**config.mk**
```make
export PLATFORM = ihp-sg13g2
export DESIGN_NAME = audio_bar_renderer
export DESIGN_NICKNAME = d
export VERILOG_FILES = /design/src/rtl/audio_bar_renderer_pkg.sv /design/src/rtl/audio_bar_renderer_bank.sv /design/src/rtl/audio_bar_renderer.sv
export SDC_FILE = /design/constraint.sdc
export NUM_CORES = 1
export LEC_CHECK = 0
export BUFFER_PORTS_ARGS = -buffer_cell sg13g2_buf_2
export CORE_UTILIZATION = 43
export CTS_BUF_LIST = sg13g2_buf_16
export DETAILED_ROUTE_END_ITERATION = 12
export PLACE_DENSITY = 0.58
export SETUP_SLACK_MARGIN = 0.1
export SYNTH_ARGS = -nofsm -noshare
export SYNTH_HDL_FRONTEND = slang
export SYNTH_SLANG_ARGS = --single-unit
```
**constraint.sdc**
```tcl
create_clock -name clk -period 3 [get_ports clk]
set_input_delay 0.15 -clock clk [delete_from_list [all_inputs] [get_ports clk]]
set_output_delay 0.15 -clock clk [all_outputs]
set_load 0.05 [all_outputs]
```
**src/rtl/audio_bar_renderer_pkg.sv**
```systemverilog
// Shared types and defaults for the spectrum-bar pixel stage.
package audio_bar_renderer_pkg;

   // Default geometry and widths; the top module exposes them as parameters.
   localparam int DEFAULT_SCREEN_HEIGHT = 480;
   localparam int DEFAULT_COORD_WIDTH   = 16;
   localparam int DEFAULT_NUM_BARS      = 16;
   localparam int DEFAULT_BAR_WIDTH     = 40;
   localparam int DEFAULT_BAR_GAP       = 4;
   localparam int DEFAULT_MAG_WIDTH     = 9;
   localparam int DEFAULT_IDX_WIDTH     = 4;

   // Clocks from generator row/col/syncs to the VGA pins. The pixel path
   // is built as exactly two stages, so this value must stay at 2.
   localparam int PIPE_LATENCY = 2;

   // 12-bit RGB as it leaves the chip.
   typedef struct packed {
      logic [3:0] r;
      logic [3:0] g;
      logic [3:0] b;
   } rgb_t;

   localparam rgb_t BLACK    = '{r: 4'h0, g: 4'h0, b: 4'h0};
   // Lower three quarters of the screen: green.
   localparam rgb_t BAR_LOW  = '{r: 4'h0, g: 4'hF, b: 4'h0};
   // Top quarter of the screen: red.
   localparam rgb_t BAR_HIGH = '{r: 4'hF, g: 4'h0, b: 4'h0};

   // Sync/enable bundle carried alongside the pixel data.
   typedef struct packed {
      logic hs;
      logic vs;
      logic de;
   } sync_t;

   // Inactive syncs (active-low) and blanked data enable.
   localparam sync_t SYNC_IDLE = '{hs: 1'b1, vs: 1'b1, de: 1'b0};

endpackage

```
**src/rtl/audio_bar_renderer_bank.sv**
```systemverilog
// Double-buffered magnitude store: the writer fills the shadow bank, a
// commit arms a swap, and the swap happens only on the next frame pulse so
// a frame is always drawn from one consistent spectrum.
module bar_bank_pingpong
   import audio_bar_renderer_pkg::*;
#(
   parameter int NUM_BARS  = DEFAULT_NUM_BARS,
   parameter int MAG_WIDTH = DEFAULT_MAG_WIDTH,
   parameter int IDX_WIDTH = DEFAULT_IDX_WIDTH
) (
   input  logic                 clk,
   input  logic                 resetn,
   input  logic                 i_wr_en,
   input  logic [IDX_WIDTH-1:0] i_wr_idx,
   input  logic [MAG_WIDTH-1:0] i_wr_mag,
   input  logic                 i_commit,
   input  logic                 i_frame_pulse,
   input  logic [IDX_WIDTH:0]   i_rd_idx,
   output logic [MAG_WIDTH-1:0] o_rd_mag,
   output logic                 o_swap_pending,
   output logic                 o_active_bank
);

   localparam int RDW = IDX_WIDTH + 1;

   logic [MAG_WIDTH-1:0] r_bank [2][NUM_BARS];
   logic                 r_active;
   logic                 r_swap_pending;

   logic w_swap;
   logic w_wr_bank;
   logic w_wr_ok;
   logic w_rd_ok;

   // A swap is a frame pulse that finds a commit waiting.
   assign w_swap = i_frame_pulse & r_swap_pending;

   // Writes go to whichever bank is shadow after this edge, so a write
   // coinciding with a swap lands in the bank that was active until now.
   assign w_wr_bank = w_swap ? r_active : ~r_active;

   // Indices past the last bar are dropped (compare is widened by one bit
   // so it still means something when NUM_BARS fills the index range).
   assign w_wr_ok = i_wr_en && ({1'b0, i_wr_idx} < RDW'(NUM_BARS));

   // Shadow-bank write port; both banks clear on reset.
   always_ff @(posedge clk or negedge resetn) begin
      if (!resetn) begin
         for (int b = 0; b < 2; b++) begin
            for (int i = 0; i < NUM_BARS; i++) begin
               r_bank[b][i] <= '0;
            end
         end
      end else if (w_wr_ok) begin
         r_bank[w_wr_bank][i_wr_idx] <= i_wr_mag;
      end
   end

   // Commit/swap control: a commit on the swap cycle re-arms for next frame.
   always_ff @(posedge clk or negedge resetn) begin
      if (!resetn) begin
         r_active       <= 1'b0;
         r_swap_pending <= 1'b0;
      end else begin
         if (w_swap) begin
            r_active <= ~r_active;
         end
         if (i_commit) begin
            r_swap_pending <= 1'b1;
         end else if (w_swap) begin
            r_swap_pending <= 1'b0;
         end
      end
   end

   // Combinational read of the active bank; the saturated "past the last
   // bar" index reads as zero.
   always_comb begin
      w_rd_ok  = i_rd_idx < RDW'(NUM_BARS);
      o_rd_mag = '0;
      if (w_rd_ok) begin
         o_rd_mag = r_bank[r_active][i_rd_idx[IDX_WIDTH-1:0]];
      end
   end

   assign o_swap_pending = r_swap_pending;
   assign o_active_bank  = r_active;

endmodule

```
**src/rtl/audio_bar_renderer.sv**
```systemverilog
// Spectrum-bar renderer sitting behind the VGA timing generator. Two
// register stages: stage 1 tracks the bar slot and pixel offset with a
// counter (no divide), stage 2 looks up the magnitude and picks a colour.
// Syncs and data enable ride through the same two stages bit-exact.
module audio_bar_renderer
   import audio_bar_renderer_pkg::*;
#(
   parameter int SCREEN_HEIGHT = DEFAULT_SCREEN_HEIGHT,
   parameter int COORD_WIDTH   = DEFAULT_COORD_WIDTH,
   parameter int NUM_BARS      = DEFAULT_NUM_BARS,
   parameter int BAR_WIDTH     = DEFAULT_BAR_WIDTH,
   parameter int BAR_GAP       = DEFAULT_BAR_GAP,
   parameter int MAG_WIDTH     = DEFAULT_MAG_WIDTH,
   parameter int IDX_WIDTH     = DEFAULT_IDX_WIDTH
) (
   input  logic                          clk,
   input  logic                          resetn,
   input  logic signed [COORD_WIDTH-1:0] row,
   input  logic signed [COORD_WIDTH-1:0] col,
   input  logic                          hsync_in,
   input  logic                          vsync_in,
   input  logic                          de_in,
   input  logic                          frame_pulse,
   input  logic                          bin_wr_en,
   input  logic [IDX_WIDTH-1:0]          bin_wr_idx,
   input  logic [MAG_WIDTH-1:0]          bin_wr_mag,
   input  logic                          bin_commit,
   output logic                          swap_pending,
   output logic [3:0]                    vga_r,
   output logic [3:0]                    vga_g,
   output logic [3:0]                    vga_b,
   output logic                          hsync,
   output logic                          vsync,
   output logic                          de
);

   localparam int PX_W  = $clog2(BAR_WIDTH);
   // One extra bit so the bar counter can park at NUM_BARS past the last slot.
   localparam int BAR_W = IDX_WIDTH + 1;
   // Row arithmetic is done one bit wider than the coordinate, signed.
   localparam int CW1   = COORD_WIDTH + 1;

   // Stage 1 state.
   logic [PX_W-1:0]               r_px_s1;
   logic [BAR_W-1:0]              r_bar_s1;
   logic signed [COORD_WIDTH-1:0] r_row_s1;
   // Sync pipeline: entry 0 is stage 1, last entry drives the pins.
   sync_t                         r_sync [PIPE_LATENCY];
   // Stage 2 state.
   rgb_t                          r_rgb;

   logic [PX_W-1:0]               w_px_nxt;
   logic [BAR_W-1:0]              w_bar_nxt;
   logic [MAG_WIDTH-1:0]          w_rd_mag;
   logic [MAG_WIDTH-1:0]          w_mag;
   logic signed [CW1-1:0]         w_row_ext;
   logic signed [CW1-1:0]         w_thresh;
   logic                          w_lit;
   rgb_t                          w_colour;
   logic                          w_active_bank;

   // Next pixel offset / bar slot: restart at col 0, roll into the next
   // slot at the end of each one, and stop counting bars at NUM_BARS.
   always_comb begin
      w_px_nxt  = r_px_s1 + 1'b1;
      w_bar_nxt = r_bar_s1;
      if (col == '0) begin
         w_px_nxt  = '0;
         w_bar_nxt = '0;
      end else if (r_px_s1 == PX_W'(BAR_WIDTH - 1)) begin
         w_px_nxt = '0;
         if (r_bar_s1 != BAR_W'(NUM_BARS)) begin
            w_bar_nxt = r_bar_s1 + 1'b1;
         end
      end
   end

   // Stage 1 coordinate registers.
   always_ff @(posedge clk or negedge resetn) begin
      if (!resetn) begin
         r_px_s1  <= '0;
         r_bar_s1 <= '0;
         r_row_s1 <= '0;
      end else begin
         r_px_s1  <= w_px_nxt;
         r_bar_s1 <= w_bar_nxt;
         r_row_s1 <= row;
      end
   end

   // Sync/enable delay line, reset to inactive levels.
   always_ff @(posedge clk or negedge resetn) begin
      if (!resetn) begin
         for (int i = 0; i < PIPE_LATENCY; i++) begin
            r_sync[i] <= SYNC_IDLE;
         end
      end else begin
         r_sync[0] <= '{hs: hsync_in, vs: vsync_in, de: de_in};
         for (int i = 1; i < PIPE_LATENCY; i++) begin
            r_sync[i] <= r_sync[i-1];
         end
      end
   end

   bar_bank_pingpong #(
      .NUM_BARS  (NUM_BARS),
      .MAG_WIDTH (MAG_WIDTH),
      .IDX_WIDTH (IDX_WIDTH)
   ) u_bank (
      .clk            (clk),
      .resetn         (resetn),
      .i_wr_en        (bin_wr_en),
      .i_wr_idx       (bin_wr_idx),
      .i_wr_mag       (bin_wr_mag),
      .i_commit       (bin_commit),
      .i_frame_pulse  (frame_pulse),
      .i_rd_idx       (r_bar_s1),
      .o_rd_mag       (w_rd_mag),
      .o_swap_pending (swap_pending),
      .o_active_bank  (w_active_bank)
   );

   // Magnitude clamp and lit decision: a bar of height mag covers the
   // bottom mag rows, i.e. rows SCREEN_HEIGHT-mag .. SCREEN_HEIGHT-1.
   always_comb begin
      w_mag = w_rd_mag;
      if (w_rd_mag > MAG_WIDTH'(SCREEN_HEIGHT)) begin
         w_mag = MAG_WIDTH'(SCREEN_HEIGHT);
      end
      w_row_ext = $signed({r_row_s1[COORD_WIDTH-1], r_row_s1});
      w_thresh  = $signed(CW1'(SCREEN_HEIGHT) - CW1'(w_mag));
      w_lit     = r_sync[0].de
                  && (r_bar_s1 < BAR_W'(NUM_BARS))
                  && (r_px_s1 < PX_W'(BAR_WIDTH - BAR_GAP))
                  && (w_mag != '0)
                  && (w_row_ext >= w_thresh);
   end

   // Colour pick: top quarter of the screen red, rest green, else black.
   always_comb begin
      w_colour = BLACK;
      if (w_lit) begin
         if (w_row_ext < $signed(CW1'(SCREEN_HEIGHT / 4))) begin
            w_colour = BAR_HIGH;
         end else begin
            w_colour = BAR_LOW;
         end
      end
   end

   // Stage 2 colour register.
   always_ff @(posedge clk or negedge resetn) begin
      if (!resetn) begin
         r_rgb <= BLACK;
      end else begin
         r_rgb <= w_colour;
      end
   end

   assign vga_r = r_rgb.r;
   assign vga_g = r_rgb.g;
   assign vga_b = r_rgb.b;
   assign hsync = r_sync[PIPE_LATENCY-1].hs;
   assign vsync = r_sync[PIPE_LATENCY-1].vs;
   assign de    = r_sync[PIPE_LATENCY-1].de;

   // Bank select is internal bookkeeping; fold it into an unused sink.
   logic w_unused;
   assign w_unused = w_active_bank;

endmodule

```
# Word level (Yosys, flattened, before mapping)
# Index checks and enable logic that the tools add are counted.
# word_totals
register_bits	335
inputBits	53
output_inout_bits	16
word_cells	103
# op_classes
n_addsub	3
magnitude_cmp	11
eq_ne	2
mux	23
bitwise	6
reduce_logical	12
# op_table
op	count
144-bit two-way mux	4
288-bit bitwise mux	1
144-bit demux with 1-bit select	1
9-bit two-way mux	5
9-bit binary-select mux with 4-bit select	1
9-bit demux with 4-bit select	1
12-bit two-way mux	2
16-bit by 10-bit >= comparator with 1-bit output	1
16-bit logical NOT	1
16-bit by 8-bit less-than comparator with 1-bit output, second input constant	1
5-bit two-way mux	3
6-bit two-way mux	2
5-bit >= comparator, second input constant	2
4-bit NOT with 5-bit output	2
9-bit by 9-bit subtractor with 10-bit output, first input constant	1
9-bit greater-than comparator, second input constant	1
9-bit nonzero test	1
6-bit by 1-bit adder with 6-bit output, second input constant	1
6-bit equality test, second input constant	1
1-bit logical AND	6
6-bit less-than comparator, second input constant	1
2-bit nonzero test	3
5-bit by 1-bit adder with 5-bit output, second input constant	1
5-bit by 1-bit less-than comparator with 1-bit output, second input constant	1
9 further kinds	13

# Logic depth before layout (Yosys ltp)
# logic_depth
word_depth	14
mapped_depth	16
ltp_nobuf	12

# Cells and area by module
# From an unflattened synthesis, not the netlist that was laid out.
# hier_totals
hier_cells	1123
hier_area_um2	27901.8
# modules_own_cells
module	instances	cells_each	area_per_inst_um2	seq_area_each_um2
bar_bank_pingpong	1	958	24964.3	14206.8
audio_bar_renderer	1	165	2937.4	1714.6

# Worst setup path after synthesis
# OpenSTA, ideal clock, no wires.
# synth_timing
path_type	flip-flop to flip-flop
startpoint	reg r_bar_s1[0]
endpoint	reg r_rgb (netlist bit vga_g[2])
setup_time_ps	130
arrival_time_ps	1968
required_ps	2870
setup_slack_ps	903
stages_incl_launch_ff	16
n_path_buf	3
period_less_slack_ps	2097
path_cell_list	dfrbpq_1 > buf_16 > buf_16 > mux2_1 > mux4_1 > mux4_1 > a221oi_1 > buf_2 > nand3_1 > xnor2_1 > a221oi_1 > nand4_1 > o21ai_1 > a21oi_2 > o21ai_1 > a21oi_1
# synth_via
elab_chain_cells	11
elab_cells_between_ends	16
cone_classes	add/sub: 1; order compare: 3; mux: 6; bitwise: 1; reduce/logical: 5
# synth_rtl
element	line_no	text
start: declaration	audio_bar_renderer.sv:45	logic [BAR_W-1:0] r_bar_s1;
start signal: assignment	audio_bar_renderer.sv:86	r_bar_s1 <= w_bar_nxt;
4-bit NOT with 5-bit output (implied by the code)	audio_bar_renderer_bank.sv:82	o_rd_mag = r_bank[r_active][i_rd_idx[IDX_WIDTH-1:0]];
9-bit binary-select mux with 4-bit select	audio_bar_renderer_bank.sv:82	
9-bit two-way mux (implied by the code) (2 in a row)	audio_bar_renderer_bank.sv:82	
9-bit two-way mux	audio_bar_renderer_bank.sv:81	if (w_rd_ok) begin
9-bit greater-than comparator	audio_bar_renderer.sv:127	if (w_rd_mag > MAG_WIDTH'(SCREEN_HEIGHT)) begin
9-bit two-way mux	audio_bar_renderer.sv:127	
9-bit by 9-bit subtractor with 10-bit output / 9-bit nonzero test (equally long branches)	audio_bar_renderer.sv:131, audio_bar_renderer.sv:135	
16-bit by 10-bit >= comparator with 1-bit output / 1-bit logical AND (equally long branches)	audio_bar_renderer.sv:136, audio_bar_renderer.sv:135	
1-bit logical AND (*)	audio_bar_renderer.sv:136	&& (w_row_ext >= w_thresh);
12-bit two-way mux (*)	audio_bar_renderer.sv:142	if (w_lit) begin
end signal: assignment	audio_bar_renderer.sv:156	r_rgb <= w_colour;
end: declaration	audio_bar_renderer.sv:50	rgb_t r_rgb;
# Mark *: on every way between the ends. The rest lies on a longest branch, timed or not. The select of a mux whose other input is x is not followed.
# A chain may end at the register's enable or synchronous reset.

# Worst setup path after layout
# Ends and elaborated chain as after synthesis.

==> run metrics <==
Net Sw Frac=22.3%; max-fanout violation count=0; grt total ovfl=0; Critical Path RT=3.13 ns; worst slew pin tran=0.621 ns; type of element capturing the critical path=register; 1st-pass router iterations=4; outcome=complete, no violations; CTS root buf=buf_16; share of the synthesized area in the top cell type=56.8%; cell with the most instances after synthesis=mux2_1; vias per cell=7.13; Yosys cell types=35; LEAKAGE=2320 nW; CTS Hold Buffers Added=19; Achievable Freq=0.367 GHz; Setup-failing EPs final=0; CTS tree=built; diode count=0; largest net degree at the start of global routing=9; fin area=31700 um2; clock-pin transition on the worst setup and hold timing paths=0.02 ns; Wirelength per Cell=41.6 um; max cap viols=0; CTS buffer count=50; synth cell count leaders=mux2_1, dfrbpq_1, buf_1, mux4_1, nor2_1; Worst path slowest cell=mux4_1; placed insts=1226; Primary FF master, synth=dfrbpq_1; top post-synthesis cells by area=dfrbpq_1, mux2_1, mux4_1; DRT Wirelength=54200 um; Final Util=49.1%; CP cell instances=buf_8, buf_8, buf_4, buf_1, mux4_1, nand2b_1, a21oi_1, a221oi_1, and3_1, a221oi_1, xor2_1, a221oi_1, o21ai_1, a21oi_2, o21ai_1, a21oi_1; drc violations=0; num tapcells=0; layout overhead on the synthesized area=13.1%; Routed Antenna Nets=0; port buffer count=64; total negative setup slack=0 ns; die width=290 um; Max Transition Viols Final=0; final hold violation count=0; post_cts resized=0; pwr/cell area=564 nW/um2; clk sinks=325; CORE AREA=64600 um2; Critical Path Max Stage Delay=0.28 ns; RSZ-0062 raised after global routing=false; sequential power share=50.8%; clock network fraction of design power=22.9%; max_slew headroom=75.3%; Die Span Y=290 um; DP HPWL=40500 um; layout net count=1350; post-synthesis sequential area ratio=56.8%; Post-DP Area=28800 um2; Int Power=13.9 mW; Rows=67; Max VDD drop=10800 uV; Min Clock Period, post-route=2.72 ns; GRT Resource Usage Total=8.34%; IO Pins=69; Worst Path Arrival=2.86 ns; Crit Path Category=reg2reg; Ys Warns=1; FILL cells=3353; later-pin clock latency in the skew report=0.27 ns; vias in the first global route=10300; CP most frequent cell=a221oi_1; Starting Density=43.4%; H-tree Lvls=3; final std cells w/o fill=1303; Mapped Area=28000 um2; PnR Total Power=17.9 mW; r2r setup slk=0.28 ns; # Post-CTS Setup Buffers=0; combinational power share=26.4%; overall via count from detail_route=9287; die area=84300 um2; Psw=3.99 mW; Synth Register Bits=325; deepest clock path buffer count=3; share of cells above drive strength 1=11.0%; Critical Path Start Type=register; Crit Path Max Fanout=7; Gate Count Post-Synth=1104; post-synth top area cell=dfrbpq_1; antenna violations before repair=0; DR iter-0 viols=368; mean post-synth cell area=25.4 um2; first-pass GRT wire length=80400 um; GPL Wtd Cong=0.503; Hold WC Path Type=in2reg; Final Skew=0.00514 ns; Tcrit/Tclk final=90.8%
-- cell families after synthesis --
logic type / count (synthesis) / share of synthesized area (%)
other: 1 / 0.0259
AND/OR/NAND/NOR: 194 / 6.18
buffers and inverters: 137 / 4.77
flip-flops: 325 / 56.8
multiplexers: 392 / 29.9
AO/OA/AOI/OAI: 43 / 1.67
XOR/XNOR: 12 / 0.621
-- worst paths after layout --
kind                             startpoint                     to  cells past startpoint
worst max-delay path            r_bar_s1[0]               vga_g[2]                     16
worst min-delay path             bin_commit  u_bank.o_swap_pending                      2
worst max register to register  r_bar_s1[0]               vga_g[2]                     16
worst min register to register    r_sync[4]                  vsync                      0
max in group asynchronous            resetn     u_bank.r_bank[270]                      5
min in group asynchronous            resetn      u_bank.r_bank[12]                      2
-- cells in the final DEF, fill, tap and decap left out, types with 13 or more instances in the layout --
| cell | instances |
|---|---|
| inv_1 | 17 |
| dfrbpq_1 | 325 |
| nand2_1 | 34 |
| a21oi_1 | 13 |
| nand2b_1 | 26 |
| dlygate4sd3_1 | 19 |
| buf_2 | 70 |
| nor3_1 | 23 |
| nor2_1 | 43 |
| buf_16 | 57 |
| mux4_1 | 64 |
| nand3_1 | 17 |
| mux2_1 | 328 |
| buf_1 | 157 |
-- power by group through the flow --
stage	registers, mW	logic (mW)	clock network [mW]
final	9.08	4.72	4.09
after floorplan	8.83	3.85	0
after global placement	9.15	4.64	0
after CTS	9.09	4.72	4.11
after detailed placement	9.12	4.69	0
after global routing	9.23	5.05	4.27
-- worst max-delay path, delay by kind of cell (launching register included) --
kind                   cells  cell delay [ns]
AO/OA/AOI/OAI              8             1.10
AND/OR/NAND/NOR            2             0.26
multiplexers               1             0.28
buffers and inverters      4             0.55
flip-flops                 1             0.23
XOR/XNOR                   1             0.17
-- metal layers --
| layer | vias to the layer above | global-route usage [%] | part of all wire (%) | wire [um] |
|---|---|---|---|---|
| Metal5 | - | 0 | 0 | 0 |
| Metal4 | 0 | 0 | 2.5 | 1350 |
| Metal3 | 103 | 14.5 | 49 | 26700 |
| Metal2 | 4499 | 19.2 | 48 | 26200 |
| Metal1 | 4685 | - | - | - |
-- registers in the layout (all words and copies together) (netlist names) --
signal and flops:
de 1, hsync 1, r_bar_s1 5, r_px_s1 6
r_row_s1 16, r_sync 3, u_bank.o_active_bank 1, u_bank.o_swap_pending 1
u_bank.r_bank 288, vga_g 1, vga_r 1, vsync 1
-- layout make-up --
type / instances / area (um2) / share of cell area (%)
Sequential cell: 325 / 15900 / 50.2
Multi-Input combinational cell: 641 / 10800 / 34.0
Clock buffer: 57 / 2590 / 8.16
Timing Repair Buffer: 255 / 2270 / 7.16
Inverter: 20 / 114 / 0.361
Tie cell: 4 / 29.0 / 0.0916
Clock inverter: 1 / 10.9 / 0.0343
-- per-stage QoR --
step	hold slack [ns]	worst slack, ns
2_1_floorplan	0.182	0.903
3_3_place_gp	0.184	0.358
3_5_place_dp	0.184	0.333
4_1_cts	0.00984	0.318
5_1_grt	0.0143	0.105
6_report	0.0434	0.277
Power figures use the tool's default switching activity.
